### src/rtl/kamus_mem_arbiter.sv
// Two-requester memory arbiter: the fetch stage and the LSU share one single-port memory bus.
// LSU has fixed priority. A saturating starvation counter forces a fetch grant after STARVE_LIMIT consecutive LSU wins.
module kamus_mem_arbiter #(
  parameter int unsigned STARVE_LIMIT = 4,
  parameter int unsigned ADDR_WIDTH   = 32
) (
  input  logic                  clk_i,
  input  logic                  rst_i,
  input  logic                  if_req_i,
  input  logic [ADDR_WIDTH-1:0] if_addr_i,
  output logic                  if_gnt_o,
  output logic                  if_rvalid_o,
  output logic [31:0]           if_rdata_o,
  input  logic                  lsu_req_i,
  input  logic                  lsu_we_i,
  input  logic [3:0]            lsu_be_i,
  input  logic [ADDR_WIDTH-1:0] lsu_addr_i,
  input  logic [31:0]           lsu_wdata_i,
  output logic                  lsu_gnt_o,
  output logic                  lsu_rvalid_o,
  output logic [31:0]           lsu_rdata_o,
  output logic                  mem_req_o,
  output logic                  mem_we_o,
  output logic [3:0]            mem_be_o,
  output logic [ADDR_WIDTH-1:0] mem_addr_o,
  output logic [31:0]           mem_wdata_o,
  input  logic                  mem_gnt_i,
  input  logic                  mem_rvalid_i,
  input  logic [31:0]           mem_rdata_i,
  output logic                  busy_o
);

  localparam int unsigned CW = $clog2(STARVE_LIMIT + 1);

  typedef enum logic [1:0] {S_IDLE, S_REQ, S_WAIT} state_e;

  state_e        state;
  logic [CW-1:0] starve_cnt;
  logic          owner_if;
  logic          starved;
  logic          fetch_win;
  logic          lsu_win;

  // Grants are withheld while reset is asserted, because nothing is latched in that cycle.
  always_comb begin
    starved   = (starve_cnt == CW'(STARVE_LIMIT));
    fetch_win = !rst_i && (state == S_IDLE) && if_req_i && (!lsu_req_i || starved);
    lsu_win   = !rst_i && (state == S_IDLE) && lsu_req_i && !fetch_win;
  end

  always_ff @(posedge clk_i) begin
    if (rst_i) begin
      state       <= S_IDLE;
      starve_cnt  <= '0;
      owner_if    <= 1'b0;
      mem_we_o    <= 1'b0;
      mem_be_o    <= '0;
      mem_addr_o  <= '0;
      mem_wdata_o <= '0;
    end else begin
      case (state)
        S_IDLE: begin
          if (fetch_win) begin
            owner_if   <= 1'b1;
            mem_we_o   <= 1'b0;
            mem_be_o   <= '1;
            mem_addr_o <= if_addr_i;
            starve_cnt <= '0;
            state      <= S_REQ;
          end else if (lsu_win) begin
            owner_if    <= 1'b0;
            mem_we_o    <= lsu_we_i;
            mem_be_o    <= lsu_be_i;
            mem_addr_o  <= lsu_addr_i;
            mem_wdata_o <= lsu_wdata_i;
            state       <= S_REQ;
            if (!if_req_i) begin
              starve_cnt <= '0;
            end else if (!starved) begin
              starve_cnt <= starve_cnt + 1'b1;
            end
          end else begin
            starve_cnt <= '0;
          end
        end
        S_REQ: begin
          if (mem_gnt_i) begin
            state <= S_WAIT;
          end
        end
        S_WAIT: begin
          if (mem_rvalid_i) begin
            state <= S_IDLE;
          end
        end
        default: state <= S_IDLE;
      endcase
    end
  end

  always_comb begin
    if_gnt_o     = fetch_win;
    lsu_gnt_o    = lsu_win;
    mem_req_o    = (state == S_REQ);
    busy_o       = (state != S_IDLE);
    if_rvalid_o  = (state == S_WAIT) && mem_rvalid_i && owner_if;
    lsu_rvalid_o = (state == S_WAIT) && mem_rvalid_i && !owner_if;
    if_rdata_o   = mem_rdata_i;
    lsu_rdata_o  = mem_rdata_i;
  end

endmodule

### config.mk
export PLATFORM = ihp-sg13g2
export DESIGN_NAME = kamus_mem_arbiter
export DESIGN_NICKNAME = d
export VERILOG_FILES = /design/src/rtl/kamus_mem_arbiter.sv
export SDC_FILE = /design/constraint.sdc
export NUM_CORES = 1
export LEC_CHECK = 0
export BUFFER_PORTS_ARGS = -buffer_cell sg13g2_buf_2
export CAP_MARGIN = 15
export CORE_MARGIN = 18
export CORE_UTILIZATION = 35
export CTS_BUF_LIST = sg13g2_buf_4 sg13g2_buf_8
export CTS_CLUSTER_SIZE = 4
export DETAILED_ROUTE_END_ITERATION = 8
export PLACE_DENSITY = 0.7
export SETUP_SLACK_MARGIN = 0.1
export SYNTH_ARGS = -nofsm -noshare
export SYNTH_HDL_FRONTEND = slang
export SYNTH_SLANG_ARGS = --single-unit
### constraint.sdc
create_clock -name clk_i -period 1.9 [get_ports clk_i]
set_clock_uncertainty 0.15 [all_clocks]
set_input_delay 0.38 -clock clk_i [delete_from_list [all_inputs] [get_ports clk_i]]
set_output_delay 0.38 -clock clk_i [all_outputs]
set_load 0.02 [all_outputs]
---- Yosys cells after proc, flatten, opt, wreduce, memory -nomap -nowiden ----
Cells that the tools add are included.
storage, ports and cells
  logic and storage cells ................. 53
  register bits ........................... 75
  output and inout bits ................... 139
  input bits .............................. 139
operators by class
  add/sub/neg operators ................... 1
  reductions and logical operators ........ 20
  bitwise logic cells ..................... 1
  muxes and demuxes ....................... 17
  eq/ne operators ......................... 7
operators by type and width
  kind                                                  number
  2-to-1 mux 32 bit                                     2
  2-to-1 mux 3 bit                                      4
  logical AND 1 bit                                     8
  2-to-1 mux 2 bit                                      4
  2-to-1 mux 4 bit                                      2
  one-hot mux 2 bit (3 select lines)                    1
  AND reduction 3 bit                                   2
  logical NOT 1 bit                                     4
  2-to-1 mux 1 bit                                      4
  != test 4 bit (second input constant)                 1
  AND reduction 2 bit                                   2
  nonzero test 2 bit                                    2
  adder 3 x 1 -> 3 bit (second input constant)          1
  equality test 3 bit (second input constant)           1
  != test 3 bit (second input constant)                 1
  equality test 2 x 1 -> 1 bit (second input constant)  1
  equality test 2 bit (second input constant)           1
  logical NOT 2 bit                                     1
  != test 2 x 1 -> 1 bit (second input constant)        1
  != test 2 bit (second input constant)                 1
  logical OR 1 bit                                      1
  inverter 1 bit                                        1

---- Depth between registers and ports, before layout ----
  depth in word-level cells ............... 9
  depth in mapped cells ................... 7
  gate-level depth less buffers ........... 5

---- Worst setup path before layout ----
OpenSTA, ideal clock, no wires.
  path type ............................... register to output
  start ................................... register state[1]
  end ..................................... output port lsu_gnt_o
  cell stages (with the launch flop) ...... 7
  path buffers ............................ 1
  slack ................................... 0.434 ns
  arrival ................................. 0.936 ns
  data required time ...................... 1.370 ns
  cells stage by stage .................... dfrbpq_1 nor2_2 inv_1 nor3_2 nand2_2 buf_2 inv_1
on the way
  longest elaborated chain between the ends .. 6
  elaborated cells between the ends (all ways) .. 7
  classes of those cells .................. reduce/logical (7)
ends and longest elaborated chain
  item                            line    text
  start: declaration              37      state_e state;
  start signal: assignment        53      state <= S_IDLE;
  start signal: assignment        69      state <= S_REQ;
  start signal: assignment        76      state <= S_REQ;
  logical NOT 2 bit *             47, 48
  logical AND 1 bit *             47, 48
  logical AND 1 bit (2 in a row)  47      fetch_win = !rst_i && (state == S_IDLE) && if_req_i && (!lsu_req_i || starved);
  logical NOT 1 bit               48      lsu_win = !rst_i && (state == S_IDLE) && lsu_req_i && !fetch_win;
  logical AND 1 bit *             48
  end: declaration                19      output logic lsu_gnt_o,
Every way passes the cells marked *; elsewhere a longest branch is shown, timed or not.

---- Final worst setup path ----
Same ends and word-level chain as after synthesis.

==> impl_metrics.env <==
export IMPL_slew_viol_final=0
export IMPL_row_count=37
export IMPL_hp_class="flop to flop"
export IMPL_avgSynthCellArea_um2=16.4
export IMPL_holdWs_ns=0.165
export IMPL_cp_data_arrival_time_ns=1.10
export IMPL_postCtsHoldBufs=0
export IMPL_p_per_area_nw_per_um2=422
export IMPL_initial_core_util_pct=35.4
export IMPL_postRouteAntennaNets=0
export IMPL_synthCells=422
export IMPL_cts_buffers_inserted=17
export IMPL_groute_layer_metal3_usage_pct=12.8
export IMPL_place_detailed_hpwl_um=14400
export IMPL_setup_viol=0
export IMPL_synth_warnings=1
export IMPL_relSlewSlack_pct=90.1
export IMPL_crit_slowest_cell="dfrbpq_1"
export IMPL_clock_latency_ns=0.22
export IMPL_leakage_nw=698
export IMPL_routed_wl_metal3_um=8390
export IMPL_drv_fanout=1
export IMPL_cts_buffer_depth=2
export IMPL_io_pins=278
export IMPL_ys_ff_latch=75
export IMPL_max_freq_ghz=0.613
export IMPL_antenna_cells=0
export IMPL_grtUsageTotal_pct=7.32
export IMPL_fillers=1178
export IMPL_netlist_area_um2=6930
export IMPL_cts_root_buffer="buf_8"
export IMPL_grt_use_metal2_pct=16.8
export IMPL_multi_input_area_um2=2530
export IMPL_die_w_um=177
export IMPL_area_delta_synth_final_pct=33.9
export IMPL_drt_pass1_iterations=4
export IMPL_core_area_um2=19600
export IMPL_synth_ff_type="dfrbpq_1"
export IMPL_grt_max_degree=17
export IMPL_dieHeight_um=177
export IMPL_port_buffers=181
export IMPL_fin_crit_sh_pct=85.8
export IMPL_viasPerCell=5.31
export IMPL_die_area_um2=31200
export IMPL_dr_wl_metal4_um=337
export IMPL_crit_path_max_fanout=6
export IMPL_start_kind="flop"
export IMPL_wl_per_cell_um=25.9
export IMPL_antenna_found_initial=0
export IMPL_cts_tree="done"
export IMPL_outcome="finished, violations left"
export IMPL_clk_transition_reported_paths_ns=0.03
export IMPL_first_iter_violations=179
export IMPL_grt_use_metal4_pct=0.160
export IMPL_cp_required_ns=1.37
export IMPL_grt_pass1_vias=3781
export IMPL_htree_levels=4
export IMPL_crit_type="flop to output port"
export IMPL_hold_viol=0
export IMPL_grt_ovfl_total=0
export IMPL_worst_pin_slew_ns=0.247
export IMPL_setup_tns_ns=0
export IMPL_synth_yosys_seq_area_share_pct=53.0
export IMPL_crit_top_cell="inv_1"
export IMPL_crit_chain="nor2_2 > inv_1 > nor3_2 > nand2_2 > inv_1 > buf_2"
export IMPL_nets=799
export IMPL_wl_metal2_um=8410
export IMPL_violations="fanout limit"
export IMPL_grt_busiest_layer="Metal2"
export IMPL_drive_above_1_share_pct=30.5
export IMPL_end_kind="output port"
export IMPL_drc_errors=0
export IMPL_synth_cell_types=24
export IMPL_vias=3522
export IMPL_rsz0062_at_grt="no"
export IMPL_final_common_cell="buf_2"
export IMPL_maxCapViolCount=0
export IMPL_tapCellCount=0
export IMPL_clock_sinks=75
export IMPL_ctsResizeCount=0
export IMPL_period_needed_ns=1.63
export IMPL_grt_pass1_wl_um=25600
export IMPL_crit_path_max_incr_delay_ns=0.20
export IMPL_final_util_pct=47.4
export IMPL_power_mw=3.92
export IMPL_layout_common_cells="181 x buf_2, 77 x nand3_1, 75 x dfrbpq_1, 75 x tiehi, 57 x buf_1"
export IMPL_register_area_um2=3670
export IMPL_postRouteWirelength_um=17100
export IMPL_globalplace_congestion=0.590
export IMPL_ir_worst_vdd_v=0.00436
-- kinds of logic (layout without fill, tap and decap cells) --
kind of cell	count (synthesis)	after routing	synth area share, %
other	1	75	0.105
XOR/XNOR	1	1	0.209
multiplexers	32	32	8.37
buffers and inverters	100	267	10.4
AND/OR/NAND/NOR	203	203	26.5
flip-flops	75	75	53.0
AO/OA/AOI/OAI	10	10	1.44
-- power by group --
part | internal, mW | switching, mW
combinational | 0.229 | 0.267
sequential | 2.30 | 0.0452
clock | 0.658 | 0.422
total | 3.19 | 0.734
-- sequential cells by signal (all words and copies together) (netlist names) --
| name | count |
|---|---|
| state | 2 |
| starve_cnt | 3 |
| mem_wdata_o | 32 |
| owner_if | 1 |
| mem_we_o | 1 |
| mem_be_o | 4 |
| mem_addr_o | 32 |
-- final timing paths --
| path | start | end | cells past startpoint | slack, ns |
|---|---|---|---|---|
| worst max-delay path | state[1] | lsu_gnt_o | 6 | 0.27 |
| worst min-delay path | mem_addr_o[9] | mem_addr_o[9] | 2 | 0.16 |
| worst max register to register | state[1] | mem_addr_o[5] | 7 | 0.42 |
| worst min register to register | mem_addr_o[9] | mem_addr_o[9] | 2 | 0.16 |
-- synth_stat cells (2+ instances only) --
master | number | area [um^2]
nand4_1 | 32 | 348
buf_1 | 89 | 646
a21oi_1 | 5 | 45.4
buf_2 | 5 | 45.4
nor4_1 | 3 | 32.7
and2_1 | 2 | 18.1
nand2b_1 | 3 | 27.2
inv_1 | 6 | 32.7
nand2_1 | 42 | 305
o21ai_1 | 3 | 27.2
nand3_1 | 77 | 699
nor2_1 | 5 | 36.3
nor2b_1 | 34 | 308
dfrbpq_1 | 75 | 3670
mux2_1 | 32 | 581
-- worst max-delay path: cells and delay by family, from the launching register on --
kind	cells	cell delay (ns)
AND/OR/NAND/NOR	3	0.38
buffers and inverters	3	0.29
flip-flops	1	0.20
-- final cells by class --
class / instances / area share, %
clock buffer: 17 / 4.32
clock inverter: 5 / 0.293
tie: 75 / 5.86
sequential: 75 / 39.6
inverter: 6 / 0.352
multi-input combinational: 246 / 27.2
timing repair buffer: 239 / 22.4
-- routing by layer --
layer	part of all wire (%)	up-vias
Metal5	0	-
Metal4	2.0	0
Metal3	49	78
Metal2	49	1598
Metal1	-	1846
-- stage by stage --
stage / area, um^2 / std cells / worst slack (ns)
after floorplan: 7470 / 496 / 0.434
after global placement: 8850 / 639 / 0.388
after detailed placement: 8850 / 639 / 0.347
after CTS: 9270 / 661 / 0.205
after global routing: 9290 / 663 / 0.126
final: 9290 / 663 / 0.269
-- repair_timing --
action / CTS / global route
setup buffers: 0 / 2
endpoints found under the setup margin: 0 / 1
endpoints found under the hold margin: 0 / 0
No activity file was read; power rests on OpenSTA's default activity.
